**src/rtl/vid_pkg.sv**
```systemverilog
// Shared definitions for the video frame source.
// Holds the default raster timing, the packed RGB pixel type, the
// controller state encoding, and a counter-width helper.
package vid_pkg;

    localparam int DEF_DATA_WIDTH = 24;
    localparam int DEF_HRES       = 320;
    localparam int DEF_VRES       = 240;
    localparam int DEF_HFP        = 8;
    localparam int DEF_HSW        = 16;
    localparam int DEF_HBP        = 8;
    localparam int DEF_VFP        = 2;
    localparam int DEF_VSW        = 2;
    localparam int DEF_VBP        = 2;

    typedef struct packed {
        logic [7:0] r;
        logic [7:0] g;
        logic [7:0] b;
    } pixel_t;

    typedef enum logic {
        ST_IDLE = 1'b0,
        ST_RUN  = 1'b1
    } state_t;

    // Bits needed to hold 0..n-1, never less than one bit.
    function automatic int cnt_w(input int n);
        return (n > 1) ? $clog2(n) : 1;
    endfunction

endpackage

```
**src/rtl/video_frame_source_if.sv**
```systemverilog
// Bus bundle between the frame source, its frame memory and the video sink.
//   i_en          run request into the source
//   o_rd_en       frame-memory read strobe
//   o_rd_addr     frame-memory pixel address
//   i_rd_data     read data, one clock after o_rd_en
//   o_vsync/o_hsync/o_de  active-high timing
//   o_data        pixel data, zero outside o_de
//   o_frame_done  one-clock end-of-frame pulse
// master = the frame source, slave = memory/sink side.
interface video_frame_source_if #(
    parameter int DATA_WIDTH = vid_pkg::DEF_DATA_WIDTH,
    parameter int AW         = vid_pkg::cnt_w(vid_pkg::DEF_HRES * vid_pkg::DEF_VRES)
);
    logic                  i_en;
    logic                  o_rd_en;
    logic [AW-1:0]         o_rd_addr;
    logic [DATA_WIDTH-1:0] i_rd_data;
    logic                  o_vsync;
    logic                  o_hsync;
    logic                  o_de;
    logic [DATA_WIDTH-1:0] o_data;
    logic                  o_frame_done;

    modport master (
        input  i_en,
        input  i_rd_data,
        output o_rd_en,
        output o_rd_addr,
        output o_vsync,
        output o_hsync,
        output o_de,
        output o_data,
        output o_frame_done
    );

    modport slave (
        output i_en,
        output i_rd_data,
        input  o_rd_en,
        input  o_rd_addr,
        input  o_vsync,
        input  o_hsync,
        input  o_de,
        input  o_data,
        input  o_frame_done
    );
endinterface

```
**src/rtl/video_timing_counter.sv**
```systemverilog
// Raster position counters for the frame source.
// Ports:
//   clk, rst   clock and async active-high reset
//   i_run      count while high; held at 0,0 while low
//   o_hcnt     pixel position in line, 0..HTOTAL-1
//   o_vcnt     line position in frame, 0..VTOTAL-1
//   o_active   position is inside the active picture
//   o_hsync    position is inside the horizontal sync pulse
//   o_vsync    position is on a vertical sync line
//   o_last     final position of the frame
// Each line/frame is ordered active, front porch, sync, back porch.
module video_timing_counter
    import vid_pkg::*;
#(
    parameter int HRES = DEF_HRES,
    parameter int VRES = DEF_VRES,
    parameter int HFP  = DEF_HFP,
    parameter int HSW  = DEF_HSW,
    parameter int HBP  = DEF_HBP,
    parameter int VFP  = DEF_VFP,
    parameter int VSW  = DEF_VSW,
    parameter int VBP  = DEF_VBP,
    localparam int HTOTAL = HRES + HFP + HSW + HBP,
    localparam int VTOTAL = VRES + VFP + VSW + VBP,
    localparam int HCW    = cnt_w(HTOTAL),
    localparam int VCW    = cnt_w(VTOTAL)
) (
    input  logic           clk,
    input  logic           rst,
    input  logic           i_run,
    output logic [HCW-1:0] o_hcnt,
    output logic [VCW-1:0] o_vcnt,
    output logic           o_active,
    output logic           o_hsync,
    output logic           o_vsync,
    output logic           o_last
);
    localparam logic [HCW-1:0] H_ACT  = HCW'(HRES);
    localparam logic [HCW-1:0] HS_BEG = HCW'(HRES + HFP);
    localparam logic [HCW-1:0] HS_END = HCW'(HRES + HFP + HSW);
    localparam logic [HCW-1:0] H_LAST = HCW'(HTOTAL - 1);
    localparam logic [VCW-1:0] V_ACT  = VCW'(VRES);
    localparam logic [VCW-1:0] VS_BEG = VCW'(VRES + VFP);
    localparam logic [VCW-1:0] VS_END = VCW'(VRES + VFP + VSW);
    localparam logic [VCW-1:0] V_LAST = VCW'(VTOTAL - 1);

    logic [HCW-1:0] hcnt_d, hcnt_q;
    logic [VCW-1:0] vcnt_d, vcnt_q;

    always_comb begin
        hcnt_d = hcnt_q;
        vcnt_d = vcnt_q;
        if (!i_run) begin
            hcnt_d = '0;
            vcnt_d = '0;
        end else if (hcnt_q == H_LAST) begin
            hcnt_d = '0;
            vcnt_d = (vcnt_q == V_LAST) ? '0 : vcnt_q + 1'b1;
        end else begin
            hcnt_d = hcnt_q + 1'b1;
        end
    end

    always_ff @(posedge clk or posedge rst) begin
        if (rst) begin
            hcnt_q <= '0;
            vcnt_q <= '0;
        end else begin
            hcnt_q <= hcnt_d;
            vcnt_q <= vcnt_d;
        end
    end

    assign o_hcnt   = hcnt_q;
    assign o_vcnt   = vcnt_q;
    assign o_active = (hcnt_q < H_ACT) && (vcnt_q < V_ACT);
    assign o_hsync  = (hcnt_q >= HS_BEG) && (hcnt_q < HS_END);
    assign o_vsync  = (vcnt_q >= VS_BEG) && (vcnt_q < VS_END);
    assign o_last   = (hcnt_q == H_LAST) && (vcnt_q == V_LAST);

endmodule

```
**src/rtl/video_frame_source.sv**
```systemverilog
// Frame source: walks a raster, reads each active pixel from a frame
// memory and presents it with hsync/vsync/de timing.
// Ports:
//   clk, rst   clock and async active-high reset
//   bus        video_frame_source_if.master (run request, memory read
//              port, timing and pixel outputs)
// Read strobe and address follow the counter state directly; memory data
// returns one clock later, so timing outputs are registered once to line
// up with it.
module video_frame_source
    import vid_pkg::*;
#(
    parameter int DATA_WIDTH = DEF_DATA_WIDTH,
    parameter int HRES       = DEF_HRES,
    parameter int VRES       = DEF_VRES,
    parameter int HFP        = DEF_HFP,
    parameter int HSW        = DEF_HSW,
    parameter int HBP        = DEF_HBP,
    parameter int VFP        = DEF_VFP,
    parameter int VSW        = DEF_VSW,
    parameter int VBP        = DEF_VBP
) (
    input  logic                 clk,
    input  logic                 rst,
    video_frame_source_if.master bus
);
    localparam int HTOTAL = HRES + HFP + HSW + HBP;
    localparam int VTOTAL = VRES + VFP + VSW + VBP;
    localparam int HCW    = cnt_w(HTOTAL);
    localparam int VCW    = cnt_w(VTOTAL);
    localparam int NPIX   = HRES * VRES;
    localparam int AW     = cnt_w(NPIX);
    localparam logic [HCW-1:0] H_LAST    = HCW'(HTOTAL - 1);
    localparam logic [VCW-1:0] V_LAST    = VCW'(VTOTAL - 1);
    localparam logic [AW-1:0]  ADDR_LAST = AW'(NPIX - 1);

    state_t         state_d, state_q;
    logic [AW-1:0]  addr_d, addr_q;
    logic           de_d, de_q;
    logic           hsync_d, hsync_q;
    logic           vsync_d, vsync_q;
    logic           done_d, done_q;

    logic           run;
    logic           rd_en;
    logic [HCW-1:0] hcnt;
    logic [VCW-1:0] vcnt;
    logic           cnt_active;
    logic           cnt_hsync;
    logic           cnt_vsync;
    logic           cnt_last;

    assign run = (state_q == ST_RUN);

    video_timing_counter #(
        .HRES (HRES),
        .VRES (VRES),
        .HFP  (HFP),
        .HSW  (HSW),
        .HBP  (HBP),
        .VFP  (VFP),
        .VSW  (VSW),
        .VBP  (VBP)
    ) u_timing (
        .clk      (clk),
        .rst      (rst),
        .i_run    (run),
        .o_hcnt   (hcnt),
        .o_vcnt   (vcnt),
        .o_active (cnt_active),
        .o_hsync  (cnt_hsync),
        .o_vsync  (cnt_vsync),
        .o_last   (cnt_last)
    );

    assign rd_en = run && cnt_active;

    always_comb begin
        state_d = state_q;
        addr_d  = addr_q;

        // i_en is only looked at on the frame's final position, so a
        // dropped request always lets the current frame finish.
        unique case (state_q)
            ST_IDLE: if (bus.i_en) state_d = ST_RUN;
            ST_RUN:  if (cnt_last && !bus.i_en) state_d = ST_IDLE;
            default: state_d = ST_IDLE;
        endcase

        // The end-of-frame clear keeps the next frame starting at 0 even
        // if the wrap compare were ever bypassed.
        if (!run || ((hcnt == H_LAST) && (vcnt == V_LAST))) begin
            addr_d = '0;
        end else if (rd_en) begin
            addr_d = (addr_q == ADDR_LAST) ? '0 : addr_q + 1'b1;
        end

        de_d    = rd_en;
        hsync_d = run && cnt_hsync;
        vsync_d = run && cnt_vsync;
        done_d  = run && cnt_last;
    end

    always_ff @(posedge clk or posedge rst) begin
        if (rst) begin
            state_q <= ST_IDLE;
            addr_q  <= '0;
            de_q    <= 1'b0;
            hsync_q <= 1'b0;
            vsync_q <= 1'b0;
            done_q  <= 1'b0;
        end else begin
            state_q <= state_d;
            addr_q  <= addr_d;
            de_q    <= de_d;
            hsync_q <= hsync_d;
            vsync_q <= vsync_d;
            done_q  <= done_d;
        end
    end

    assign bus.o_rd_en      = rd_en;
    assign bus.o_rd_addr    = addr_q;
    assign bus.o_de         = de_q;
    assign bus.o_hsync      = hsync_q;
    assign bus.o_vsync      = vsync_q;
    assign bus.o_frame_done = done_q;
    assign bus.o_data       = de_q ? bus.i_rd_data : '0;

endmodule
```
**src/flat_wrapper.sv**
```systemverilog
// flat-port wrapper written by rule: the top's interface ports become plain ports
module video_frame_source_flat import vid_pkg::*;
#(
    parameter int DATA_WIDTH = DEF_DATA_WIDTH,
    parameter int HRES       = DEF_HRES,
    parameter int VRES       = DEF_VRES,
    parameter int HFP        = DEF_HFP,
    parameter int HSW        = DEF_HSW,
    parameter int HBP        = DEF_HBP,
    parameter int VFP        = DEF_VFP,
    parameter int VSW        = DEF_VSW,
    parameter int VBP        = DEF_VBP
)
  (clk, rst, bus_i_en, bus_i_rd_data, bus_o_rd_en, bus_o_rd_addr, bus_o_vsync, bus_o_hsync, bus_o_de, bus_o_data, bus_o_frame_done);
  video_frame_source_if #(.DATA_WIDTH(DATA_WIDTH)) bus_i ();
  input  logic clk;
  input  logic rst;
  input wire logic [$bits(bus_i.i_en)-1:0] bus_i_en;
  input wire logic [$bits(bus_i.i_rd_data)-1:0] bus_i_rd_data;
  output wire logic [$bits(bus_i.o_rd_en)-1:0] bus_o_rd_en;
  output wire logic [$bits(bus_i.o_rd_addr)-1:0] bus_o_rd_addr;
  output wire logic [$bits(bus_i.o_vsync)-1:0] bus_o_vsync;
  output wire logic [$bits(bus_i.o_hsync)-1:0] bus_o_hsync;
  output wire logic [$bits(bus_i.o_de)-1:0] bus_o_de;
  output wire logic [$bits(bus_i.o_data)-1:0] bus_o_data;
  output wire logic [$bits(bus_i.o_frame_done)-1:0] bus_o_frame_done;
  assign bus_i.i_en = bus_i_en;
  assign bus_i.i_rd_data = bus_i_rd_data;
  assign bus_o_rd_en = bus_i.o_rd_en;
  assign bus_o_rd_addr = bus_i.o_rd_addr;
  assign bus_o_vsync = bus_i.o_vsync;
  assign bus_o_hsync = bus_i.o_hsync;
  assign bus_o_de = bus_i.o_de;
  assign bus_o_data = bus_i.o_data;
  assign bus_o_frame_done = bus_i.o_frame_done;
  video_frame_source #(.DATA_WIDTH(DATA_WIDTH), .HRES(HRES), .VRES(VRES), .HFP(HFP), .HSW(HSW), .HBP(HBP), .VFP(VFP), .VSW(VSW), .VBP(VBP)) u_core (.clk(clk), .rst(rst), .bus(bus_i));
endmodule
```
**config.mk**
```make
export PLATFORM = ihp-sg13g2
export DESIGN_NAME = video_frame_source_flat
export DESIGN_NICKNAME = d
export VERILOG_FILES = /design/src/rtl/vid_pkg.sv /design/src/rtl/video_frame_source_if.sv /design/src/rtl/video_timing_counter.sv /design/src/rtl/video_frame_source.sv /design/src/flat_wrapper.sv
export SDC_FILE = /design/constraint.sdc
export NUM_CORES = 1
export LEC_CHECK = 0
export BUFFER_PORTS_ARGS = -buffer_cell sg13g2_buf_4
export CORE_MARGIN = 30
export CORE_UTILIZATION = 45
export DETAILED_ROUTE_END_ITERATION = 10
export GPL_ROUTABILITY_DRIVEN = 0
export MAX_ROUTING_LAYER = Metal4
export PLACE_DENSITY_LB_ADDON = 0.25
export SYNTH_ARGS = -nofsm -noshare
export SYNTH_HDL_FRONTEND = slang
export SYNTH_HIERARCHICAL = 1
export SYNTH_SLANG_ARGS = --single-unit
```
**constraint.sdc**
```tcl
create_clock -name clk -period 1.8 [get_ports clk]
set_clock_uncertainty 0.1 [all_clocks]
set_input_delay 0.18 -clock clk [delete_from_list [all_inputs] [get_ports clk]]
set_output_delay 0.18 -clock clk [all_outputs]
set_load 0.05 [all_outputs]
```
* After elaboration in Yosys (flattened, before gate mapping) *
Index checks and enable logic that the tools add are counted.

word-level totals
  flip-flop bits (word level) = 39
  output and inout bits = 46

operators by class
  add/subtract/negate cells = 3
  order comparisons = 6
  equality and inequality tests = 4
  mux-type cells = 12
  bitwise logic cells = 1
  reductions and logical operators = 13

operator list
  operator                                        count
  2-to-1 mux 17 bit                               3
  2-to-1 mux 24 bit                               1
  2-to-1 mux 8 bit                                3
  < comparator 9 bit (second input constant)      2
  2-to-1 mux 9 bit                                2
  adder 17 x 1 -> 17 bit (second input constant)  1
  == test 17 bit (second input constant)          1
  < comparator 8 bit (second input constant)      2
  adder 9 x 1 -> 9 bit (second input constant)    1
  == test 9 bit (second input constant)           1
  >= comparator 9 bit (second input constant)     1
  logical AND 1 bit                               9
  adder 8 x 1 -> 8 bit (second input constant)    1
  == test 8 bit (second input constant)           1
  >= comparator 8 bit (second input constant)     1
  zero test 1 bit                                 2
  2-to-1 mux 1 bit                                2
  inequality test 2 bit (second input constant)   1
  case mux 1 bit (2 select lines)                 1
  nonzero test 2 bit                              1
  logical OR 1 bit                                1
  NOT 1 bit                                       1

* Depth between registers and ports, before layout *
Gate-level depths: netlist (run 1).

  word-level depth = 5
  gate-level depth with buffers = 7

* By module *
The synthesis (run 1) kept the hierarchy.

by module, submodules not included
  module                instances  cells an instance  area an instance (sq um)  seq. area each (sq um)
  video_frame_source    1          128                2126.4                    1077.8
  video_timing_counter  1          107                1774.5                    832.8

* Least setup slack after synthesis (run 1) *
Ideal clock, no wire load.

  path type = register to register
  from = register u_core.u_timing.hcnt_q[6], in the netlist u_core/u_timing/o_hcnt[6]
  to = register u_core.addr_q[15], in the netlist u_core/bus.o_rd_addr[15]
  data arrival time = 1.279 ns
  data required time = 1.579 ns
  setup slack = 0.300 ns
  stages on the path, launching flop included = 8
  clock period less this slack = 1.500 ns
  cell sequence = dfrbpq_1 > o21ai_1 > and2_1 > nand4_1 > nor3_2 > nand4_1 > xor2_1 > nor2_2

on the way
  longest elaborated chain between the ends = 4
  elaborated cells on any way between the ends = 8

ends and longest elaborated chain
  item                                 line                        text
  start: declaration                   video_timing_counter.sv:47  logic [HCW-1:0] hcnt_d, hcnt_q;
  start signal: assignment             video_timing_counter.sv:69  hcnt_q <= hcnt_d;
  < comparator 9 bit                   video_timing_counter.sv:76  assign o_active = (hcnt_q < H_ACT) && (vcnt_q < V_ACT);
  logical AND 1 bit                    video_timing_counter.sv:76
  net u_core.cnt_active                video_frame_source.sv:48    logic cnt_active;
  logical AND 1 bit                    video_frame_source.sv:76    assign rd_en = run && cnt_active;
  nonzero test 2 bit (no source line)  -
  end signal: assignment               video_frame_source.sv:114   addr_q <= addr_d;
  end: declaration                     video_frame_source.sv:38    logic [AW-1:0] addr_d, addr_q;

The timed path passes the listed nets, and every way through them passes these cells.
A chain may end at the register's enable or synchronous reset.

* Worst setup path in the final report (run 1) *
  from = register u_core.u_timing.hcnt_q[7], in the netlist u_core/u_timing/o_hcnt[7]
  to = register u_core.addr_q[15], in the netlist u_core/bus.o_rd_addr[15]

The elaborated chain is that of the path after synthesis.

==> implementation parameters, run 1 <==
Parameter                              Value

Status
  Run status ... complete, no violations

Detailed routing
  Total detailed-routing wirelength ... 8660 um
  Total routed wire length on the Metal2 layer ... 5110 um
  Starting DRC count in detailed routing ... 108
  Metal3 WL ... 3410 um
  Post-detailed-route via-to-cell ratio ... 5.87
  Total via count in the routed design ... 1937
  Number of remaining DRC errors ... 0
  Wire length per cell ... 26.2 um
  Number of iterations in the first detailed-routing pass ... 4
  DRT antenna net count ... 0
  Metal4 WL ... 145 um

Die
  Die Ht ... 153 um
  Top Ports ... 73
  Core region area ... 8400 um2
  Effective utilization at floorplan ... 0.464
  Taps Inserted ... 0
  Horizontal die dimension ... 153 um
  Rows ... 24
  Floorplan die area ... 23400 um2

Logic synthesis
  Number of distinct standard cells referenced by the synthesized netlist ... 33
  Synthesized instance count ... 235
  Synth Warn # ... 5
  Commonest register cell after synthesis ... dfrbpq_1
  Main combinational cell family by area after synthesis ... simple AND/OR/NAND/NOR gates
  Cell type with the largest total area after synthesis ... dfrbpq_1
  Proportion of netlist area held by the largest area contributor ... 0.490
  Mapped Nets ... 262
  Register area share after synthesis ... 0.490
  Register bit total from synthesis ... 39
  Top post-synthesis cells by area ... dfrbpq_1 49%, and2_1 7.7%, nor2_1 4.8%
  Simple-gate area share of the yosys netlist ... 0.329
  Avg Synthesized Cell Area ... 16.6 um2
  Share of cell area taken by muxes after synthesis ... 0.00930
  Cell area after technology mapping ... 3900 um2
  Xor/xnor share of the synthesized area ... 0.0744
  Area fraction in compound gates after synthesis ... 0.0698

Clocking
  Master cell of the clock root buffer ... buf_4
  Total CTS buffers ... 9
  Cts repair resizes ... 0
  Clock transition at path regs ... 40 ps
  Number of sinks driven by the clock tree ... 39
  CTS H-tree lvls ... 3
  TritonCTS clock tree ... built
  Max Buffers Root-to-Sink ... 2
  Latest clock arrival within the worst-skew pair ... 220 ps

Min path
  HP Class ... primary input to asynchronous set/reset pin

STA
  Number of slew-limit violations in the final report ... 0
  Pins over their fanout limit ... 0
  Setup tns final ... 0 ps
  Unrepaired setup endpoints after global routing ... no
  Final clock period utilization by the worst path ... 0.896
  Pin slew with the least headroom to its limit ... 314 ps
  Peak clock frequency supported by timing ... 0.620 GHz
  Final count of negative-setup-slack endpoints ... 0
  Clock period minus final worst setup slack ... 1610 ps
  Headroom to the max-slew limit ... 0.875
  Hold Violations, Final ... 0

Worst setup path
  Cell type group with the largest total delay on the critical path ... simple AND/OR/NAND/NOR gates
  Worst reg2reg startpoint ... u_core/u_timing/o_hcnt[7]$_DFF_PP0_
  Setup slack, reg-to-reg ... 190 ps
  Critical Path AT ... 1620 ps
  Worst R2R End ... u_core/bus.o_rd_addr[15]$_DFFE_PP0P_
  Worst-path fanout max ... 7
  Cell mode on critical path ... nand4_1
  Data required time at the worst endpoint ... 1800 ps
  Kind of critical path ... flop to flop
  Slowest cell on crit path ... nor3_2
  Critical-path cell list ... o21ai_1 -> and2_1 -> nand4_1 -> nor3_2 -> nand4_1 -> xor2_1 -> nor2_2
  CP max stage delay ... 270 ps
  Logic depth of the worst register-to-register path ... 7
  Critical path capture point type ... flop
  Number of buffers and inverters on the critical path ... 0
  Crit start category ... flop

Final layout
  Most frequent cells in the layout ... 81 x buf_4, 39 x dfrbpq_1, 33 x and2_1
  FF+latch area ... 1910 um2
  Fill cell instance count of the final layout ... 455
  Layout overhead on the synthesized area ... 32.6%
  Number of diodes ... 0
  Number of cells in the finished layout apart from fillers ... 330
  Total number of nets in the final design ... 358
  Leading cell type in the layout, fill and taps excluded ... buf_4
  Total area of multi-input combinational cells ... 1880 um2
  Ratio of cells with drive above 1 in the final layout ... 0.267

Place
  Number of cells in the design after placement ... 319
  HPWL after detailed placement ... 7200 um
  Number of buffers inserted by port buffering ... 72

Global routing
  Total global routing overflow ... 0
  Initial antenna violation count ... 0
  Global-route wire length before repair ... 12900 um
  Pin count of the biggest net entering global routing ... 9
  Via count of the first global-routing pass ... 1849
  Global-route usage over all layers ... 0.0696

Power and ir drop
  Static power due to leakage ... 0.233 uW
  VDD IR max ... 3640 uV
  Power density normalized to cell area ... 473 nW/um2

Flow run
  Maximum capacitance violations ... 0
## repair_timing
item	CTS	global route
setup buffers	0	0
endpoints found under the hold margin	0	1
hold buffers	0	1
## power breakdown
group / internal (uW) / switching (uW) / total, uW
Sequential: 1370 / 108 / 1480
Clock: 184 / 176 / 361
Combinational: 262 / 349 / 610
## flip-flops by register name, summed over array words and instances (netlist names)
register                 flops
u_core/bus.o_hsync           1
u_core/u_timing/o_vcnt       8
u_core/bus.o_frame_done      1
u_core/bus.o_vsync           1
u_core/bus.o_de              1
u_core/bus.o_rd_addr        17
u_core/run                   1
u_core/u_timing/o_hcnt       9
## cells by family after synthesis
kind of cell	Yosys count
AND/OR/NAND/NOR	132
AO/OA/AOI/OAI	27
XOR/XNOR	20
flip-flops	39
multiplexers	2
buffers and inverters	15
## synthesized netlist by cell type, drive strengths merged, types with 3 or more instances
master,count
nor3,5
nor2b,8
nand3,10
nor4,5
and4,5
a21oi,7
nand4,14
nand2b,3
inv,7
and2,33
dfrbpq,39
nand2,7
o21ai,14
buf,8
nand3b,5
or3,4
xor2,13
nor2,28
a221oi,4
xnor2,7
## through the flow
| stage | instance area [um2] | hold WS (ps) | power, uW | worst slack [ps] | util |
|---|---|---|---|---|---|
| 2_1_floorplan | 3900 | 177 | 1870 | 300 | - |
| 6_report | 5170 | 84.0 | 2450 | 187 | 0.616 |
| 3_5_place_dp | 5020 | 222 | 2100 | 206 | 0.597 |
| 4_1_cts | 5160 | 3.24 | 2470 | 193 | 0.614 |
| 3_3_place_gp | 5020 | 220 | 2090 | 270 | 0.597 |
| 5_1_grt | 5170 | 71.4 | 2550 | 62.2 | 0.616 |
## worst register-to-register path: stages (launching register included)
cell,delay [ps]
dfrbpq_1,240
o21ai_1,110
and2_1,170
nand4_1,240
nor3_2,270
nand4_1,180
xor2_1,130
nor2_2,50
## worst max-delay path by stage
stage / startpoint / slack (ps) / endpoint / cells past startpoint
2_1_floorplan: u_core/u_timing/o_hcnt[6]$_DFF_PP0_ / 300 / u_core/bus.o_rd_addr[15]$_DFFE_PP0P_ / 7
3_3_place_gp: u_core/u_timing/o_hcnt[7]$_DFF_PP0_ / 270 / u_core/bus.o_rd_addr[15]$_DFFE_PP0P_ / 7
3_5_place_dp: u_core/u_timing/o_hcnt[7]$_DFF_PP0_ / 210 / u_core/bus.o_rd_addr[15]$_DFFE_PP0P_ / 7
4_1_cts: u_core/u_timing/o_hcnt[7]$_DFF_PP0_ / 190 / u_core/bus.o_rd_addr[15]$_DFFE_PP0P_ / 7
5_1_grt: u_core/u_timing/o_hcnt[7]$_DFF_PP0_ / 60 / u_core/bus.o_rd_addr[16]$_DFFE_PP0P_ / 7
6_report: u_core/u_timing/o_hcnt[7]$_DFF_PP0_ / 190 / u_core/bus.o_rd_addr[15]$_DFFE_PP0P_ / 7
## final cells by class
cell class,instances,area share
inverter,7,0.00737
clock inverter,1,0.00105
multi-input combinational,181,0.364
clock buffer,9,0.0253
sequential,39,0.369
timing repair buffer,93,0.233
## routing by layer
| metal | share of wire | global-route usage | up-vias |
|---|---|---|---|
| Metal3 | 0.39 | 0.0746 | 41 |
| Metal5 | 0 | - | - |
| Metal1 | - | - | 1044 |
| Metal2 | 0.59 | 0.132 | 852 |
| Metal4 | 0.017 | 0.000383 | 0 |
Note: power is estimated with default switching activity, not from simulation.
==> inputs of run 2 (changes only) <==
Settings changed: PLACE_DENSITY set to 0.82, PLACE_DENSITY_LB_ADDON 0.25 to not set.
==> implementation parameters, run 2 (same netlist as run 1, synthesis figures left out) <==
Parameter                              Value

Status
  Run status ... complete, no violations

Clocking
  Latest clock arrival within the worst-skew pair ... 220 ps (about the same)
  TritonCTS clock tree ... built
  Clock transition at path regs ... 40 ps (about the same)
  Master cell of the clock root buffer ... buf_4
  CTS H-tree lvls ... 3 (unchanged)
  Max Buffers Root-to-Sink ... 2 (unchanged)
  Number of sinks driven by the clock tree ... 39 (unchanged)
  Total CTS buffers ... 9 (unchanged)

Worst setup path
  Critical path capture point type ... flop
  Critical Path AT ... 1580 ps (-40 ps)
  Number of buffers and inverters on the critical path ... 0 (unchanged)
  Data required time at the worst endpoint ... 1800 ps (about the same)
  Worst-path fanout max ... 7 (unchanged)
  Kind of critical path ... flop to flop
  Worst reg2reg startpoint ... u_core/u_timing/o_hcnt[7]$_DFF_PP0_
  Crit start category ... flop
  Cell mode on critical path ... nand4_1
  Slowest cell on crit path ... dfrbpq_1
  CP max stage delay ... 240 ps (-30 ps)
  Cell type group with the largest total delay on the critical path ... simple AND/OR/NAND/NOR gates
  CP Launch Point ... u_core/u_timing/o_hcnt[7]$_DFF_PP0_
  Critical-path cell list ... o21ai_1 -> and2_1 -> nand4_1 -> nor2_2 -> nand4_1 -> or3_1 -> a21oi_1

STA
  Hold Violations, Final ... 0 (unchanged)
  Pin slew with the least headroom to its limit ... 244 ps (-70.0 ps)
  Unrepaired setup endpoints after global routing ... no
  Clock period minus final worst setup slack ... 1580 ps (-33.1 ps)
  Pins over their fanout limit ... 0 (unchanged)
  Final clock period utilization by the worst path ... 0.878 (-0.0184)
  Peak clock frequency supported by timing ... 0.633 GHz (+2.1%)
  Final count of negative-setup-slack endpoints ... 0 (unchanged)
  Number of slew-limit violations in the final report ... 0 (unchanged)
  Setup tns final ... 0 ps (unchanged)
  Headroom to the max-slew limit ... 0.903 (+0.0279)

Final layout
  Number of diodes ... 0 (unchanged)
  Total number of nets in the final design ... 357 (-0.28%)
  Ratio of cells with drive above 1 in the final layout ... 0.267 (+0.000811)
  Layout overhead on the synthesized area ... 32.4%
  Leading cell type in the layout, fill and taps excluded ... buf_4
  Post-route cell area ... 5170 um2 (-0.14%)
  Most frequent cells in the layout ... 81 x buf_4, 39 x dfrbpq_1, 33 x and2_1
  Max FFs per register ... 17 (unchanged)

Detailed routing
  Wire length per cell ... 27.2 um (+3.5%)
  Total detailed-routing wirelength ... 8930 um (+3.1%)
  DRT antenna net count ... 0 (unchanged)
  Number of remaining DRC errors ... 0 (unchanged)
  Number of iterations in the first detailed-routing pass ... 4 (unchanged)
  Post-detailed-route via-to-cell ratio ... 6.01 (+2.3%)
  Total via count in the routed design ... 1976 (+2.0%)
  Starting DRC count in detailed routing ... 93 (-14%)

Min path
  HP Class ... primary input to asynchronous set/reset pin

Power and ir drop
  Cell-internal power ... 1810 uW (about the same)
  Share of total power in combinational logic ... 0.250 (about the same)
  Clock network power share ... 0.151 (+0.004)
  Net switching fraction of the power ... 0.265 (+0.00578)
  Sequential group share of total power ... 0.599 (-0.004)
  Power density normalized to cell area ... 477 nW/um2 (+0.91%)
  Static power due to leakage ... 0.233 uW (-0.22%)
  VDD IR max ... 3130 uV (-14%)
  Switching component of the power ... 652 uW (+3.0%)

Die
  Horizontal die dimension ... 153 um (unchanged)
  Floorplan die area ... 23400 um2 (unchanged)
  Taps Inserted ... 0 (unchanged)
  Core region area ... 8400 um2 (unchanged)
  Effective utilization at floorplan ... 0.464 (unchanged)
  Top Ports ... 73 (unchanged)
  Rows ... 24 (unchanged)
  Die Ht ... 153 um (unchanged)

Flow run
  Maximum capacitance violations ... 0 (unchanged)

Global routing
  Pin count of the biggest net entering global routing ... 9 (unchanged)
  Total global routing overflow ... 0 (unchanged)
  Via count of the first global-routing pass ... 1949 (+5.4%)
  Initial antenna violation count ... 0 (unchanged)
  Global-route wire length before repair ... 13400 um (+3.2%)
  Global-route usage over all layers ... 0.0714 (+0.00186)

Place
  Number of buffers inserted by port buffering ... 72 (unchanged)
  HPWL after detailed placement ... 7420 um (+3.0%)
  Cell area after placement ... 5010 um2 (-0.14%)
[run 2: cell count changes in the layout (fill, tap and decap cells not counted)]
| cell | delta |
|---|---|
| buf_1 | -1 |
[run 2: final timing paths]
kind	slack, ps	to	depth (start not counted)
hold reg to reg	220	u_core/bus.o_frame_done$_DFF_PP0_	1
hold / removal	80	u_core/u_timing/o_hcnt[2]$_DFF_PP0_	2
setup / recovery	220	u_core/bus.o_rd_addr[16]$_DFFE_PP0P_	7
max in group asynchronous	1090	u_core/bus.o_de$_DFF_PP0_	3
min in group clk	220	u_core/bus.o_frame_done$_DFF_PP0_	1
setup reg to reg	220	u_core/bus.o_rd_addr[16]$_DFFE_PP0P_	7
[run 2: area by class of cell]
cell class	count	area (um2)
fillers	460	3240
clock buffers	9	131
inverters	7	38.1
repair buffers	92	1200
multi-input cells	181	1880
flip-flops and latches	39	1910
clock inverters	1	5.44
[run 2: routing by layer]
metal,GRT usage,vias up,wire length (um)
Metal5,-,-,0
Metal4,0,0,132
Metal3,0.0748,39,3490
Metal2,0.139,898,5310
Metal1,-,1039,-
[run 2: what timing repair did]
action                                 4_1_cts  5_1_grt
resized for setup                            0        0
setup buffers                                0        0
hold buffers                                 0        1
endpoints found under the hold margin        0        1
[run 2: power by group through the flow]
stage                     Sequential (uW)  Clock (uW)  Combinational, uW
after floorplan                      1570           0                297
after global placement               1480           0                598
after detailed placement             1490           0                613
after CTS                            1480         382                617
after global routing                 1490         418                660
final                                1480         373                617
[run 2: stage by stage]
stage	power, uW	hold slack (ps)	instances	worst slack [ps]	utilization
after floorplan	1870	177	235	300	-
after global placement	2080	199	318	299	0.597
after detailed placement	2100	209	318	248	0.597
after CTS	2470	5.52	328	234	0.613
after global routing	2570	63.4	329	139	0.615
final	2470	76.6	329	220	0.615
[run 2: worst register-to-register path, stage delays in order, from the launching register on]
cell      delay [ps]
dfrbpq_1         240
o21ai_1          100
and2_1           150
nand4_1          230
nor2_2           150
nand4_1          210
or3_1            190
a21oi_1           80
==> inputs of run 3 (changes only) <==
Settings changed: RECOVER_POWER set to 50.
==> implementation parameters, run 3 (same netlist as run 1, synthesis figures left out) <==
Parameter                              Value

Global routing
  Global-route wire length before repair ... 13400 um (unchanged)
  Most used routing layer ... Metal2
  Total global routing overflow ... 0 (unchanged)
  Metal3 GRT Util ... 0.0748 (unchanged)
  Via count of the first global-routing pass ... 1949 (unchanged)
  GR Metal2 Demand/Resource ... 0.139 (unchanged)
  Global Route Metal4 Usage ... 0 (unchanged)
  Initial antenna violation count ... 0 (unchanged)
  Pin count of the biggest net entering global routing ... 9 (unchanged)
  Global-route usage over all layers ... 0.0714 (unchanged)

Clocking
  Total CTS buffers ... 9 (unchanged)
  Clock transition at path regs ... 40 ps (about the same)
  Number of sinks driven by the clock tree ... 39 (unchanged)
  Cts repair resizes ... 0 (unchanged)
  CTS H-tree lvls ... 3 (unchanged)
  Latest clock arrival within the worst-skew pair ... 220 ps (about the same)
  # Post-CTS Setup Buffers ... 0 (unchanged)
  Total of hold buffers inserted after clock tree synthesis ... 0 (unchanged)
  TritonCTS clock tree ... built
  Max Buffers Root-to-Sink ... 2 (unchanged)
  Master cell of the clock root buffer ... buf_4

Detailed routing
  Number of remaining DRC errors ... 0 (unchanged)
  DRT antenna net count ... 0 (unchanged)
  Total via count in the routed design ... 1968 (-0.40%)
  Number of iterations in the first detailed-routing pass ... 4 (unchanged)
  Starting DRC count in detailed routing ... 76 (-18%)
  Total detailed-routing wirelength ... 8910 um (-0.24%)
  Post-detailed-route via-to-cell ratio ... 5.98 (-0.40%)
  Wire length per cell ... 27.1 um (-0.24%)

Die
  Core region area ... 8400 um2 (unchanged)
  Effective utilization at floorplan ... 0.464 (unchanged)
  Top Ports ... 73 (unchanged)
  Floorplan die area ... 23400 um2 (unchanged)
  Die Ht ... 153 um (unchanged)
  Taps Inserted ... 0 (unchanged)
  Rows ... 24 (unchanged)
  Horizontal die dimension ... 153 um (unchanged)

Flow run
  Maximum capacitance violations ... 0 (unchanged)

Status
  Run status ... complete, no violations

Worst setup path
  Cell mode on critical path ... nand4_1
  Worst reg2reg startpoint ... u_core/u_timing/o_hcnt[7]$_DFF_PP0_
  Slowest cell on crit path ... dfrbpq_1
  Critical Path AT ... 1570 ps (about the same)
  Data required time at the worst endpoint ... 1800 ps (about the same)
  CP max stage delay ... 240 ps (about the same)
  Worst-path fanout max ... 7 (unchanged)
  Kind of critical path ... flop to flop
  Worst R2R End ... u_core/bus.o_rd_addr[16]$_DFFE_PP0P_
  Worst setup path endpoint ... u_core/bus.o_rd_addr[16]$_DFFE_PP0P_
  Critical-path cell list ... o21ai_1 -> and2_1 -> nand4_1 -> nor2_2 -> nand4_1 -> or3_1 -> a21oi_1
  CP Launch Point ... u_core/u_timing/o_hcnt[7]$_DFF_PP0_
  Critical path capture point type ... flop
  Setup slack, reg-to-reg ... 230 ps (about the same)
  Logic depth of the worst register-to-register path ... 7 (unchanged)
  Crit start category ... flop

STA
  Number of slew-limit violations in the final report ... 0 (unchanged)
  Pin slew with the least headroom to its limit ... 265 ps (+21.4 ps)
  Clock period minus final worst setup slack ... 1570 ps (-7.37 ps)
  Final count of negative-setup-slack endpoints ... 0 (unchanged)
  Peak clock frequency supported by timing ... 0.636 GHz (+0.47%)
  Headroom to the max-slew limit ... 0.894 (-0.00854)
  Final clock period utilization by the worst path ... 0.874 (-0.00409)
  Worst-case setup margin in the final layout ... 227 ps (+7.37 ps)
  Setup tns final ... 0 ps (unchanged)
  Unrepaired setup endpoints after global routing ... no
  Pins over their fanout limit ... 0 (unchanged)
  Hold Violations, Final ... 0 (unchanged)

Power and ir drop
  Power density normalized to cell area ... 480 nW/um2 (+0.54%)
  VDD IR max ... 3130 uV (about the same)
  Post-route total power ... 2410 uW (-2.1%)
  Static power due to leakage ... 0.235 uW (+1.1%)

Final layout
  Total number of nets in the final design ... 357 (unchanged)
  Most frequent cells in the layout ... 61 x buf_4, 39 x dfrbpq_1, 38 x buf_1
  Total area of multi-input combinational cells ... 1880 um2 (unchanged)
  Max FFs per register ... 17 (unchanged)
  FF+latch area ... 1910 um2 (unchanged)
  Leading cell type in the layout, fill and taps excluded ... buf_4
  Post-route cell area ... 5030 um2 (-2.7%)
  Number of diodes ... 0 (unchanged)
  Fill cell instance count of the final layout ... 474 (+3.0%)
  Ratio of cells with drive above 1 in the final layout ... 0.207 (-0.0608)
  Layout overhead on the synthesized area ... 28.9%
  Utilization after layout ... 0.598 (-0.0164)

Place
  Number of buffers inserted by port buffering ... 72 (unchanged)
  HPWL after detailed placement ... 7420 um (unchanged)
  Cell area after placement ... 5010 um2 (unchanged)
  Pre-CTS setup slack ... 248 ps (unchanged)

Min path
  HP Class ... primary input to asynchronous set/reset pin
## run 3: cell count changes in the layout (fill, tap and decap cells not counted), sizes merged
cell,before,now
buf,100,99
dlygate4sd2,0,1
## run 3: critical path: cells and delay by family, from the launching register on
kind | cells | cell delay [ps]
simple gates | 5 | 930
flops | 1 | 240
compound gates | 2 | 170
## run 3: layout make-up
| cell class | count | area share |
|---|---|---|
| Timing Repair Buffer | 92 | 0.211 |
| Clock buffer | 9 | 0.0260 |
| Sequential cell | 39 | 0.380 |
| Multi-Input combinational cell | 181 | 0.374 |
| Clock inverter | 1 | 0.00108 |
| Inverter | 7 | 0.00758 |
## run 3: worst min path at each step
stage	depth (start not counted)	from	to	slack [ps]
6_report	2	rst	u_core/u_timing/o_hcnt[2]$_DFF_PP0_	220
3_5_place_dp	1	u_core/run$_DFF_PP0_	u_core/bus.o_frame_done$_DFF_PP0_	210
3_3_place_gp	1	u_core/run$_DFF_PP0_	u_core/bus.o_frame_done$_DFF_PP0_	200
2_1_floorplan	1	bus_i_en	u_core/run$_DFF_PP0_	180
5_1_grt	2	rst	u_core/u_timing/o_hcnt[2]$_DFF_PP0_	210
4_1_cts	2	bus_i_en	u_core/run$_DFF_PP0_	6
## run 3: power by group
part	switching, uW	internal (uW)	total [uW]
logic	354	217	572
registers	105	1370	1470
clock network	185	185	369
total	644	1770	2410
## run 3: routing by layer
metal   vias up  wire length (um)  share of wire
Metal4        0               195          0.022
Metal1     1040                 -              -
Metal5        -                 0              0
Metal2      892              5230           0.59
Metal3       36              3490           0.39
## run 3: stage by stage
step	hold slack [ps]	instances
after CTS	5.52	328
after floorplan	177	235
after global placement	199	318
after global routing	215	329
final	220	329
after detailed placement	209	318
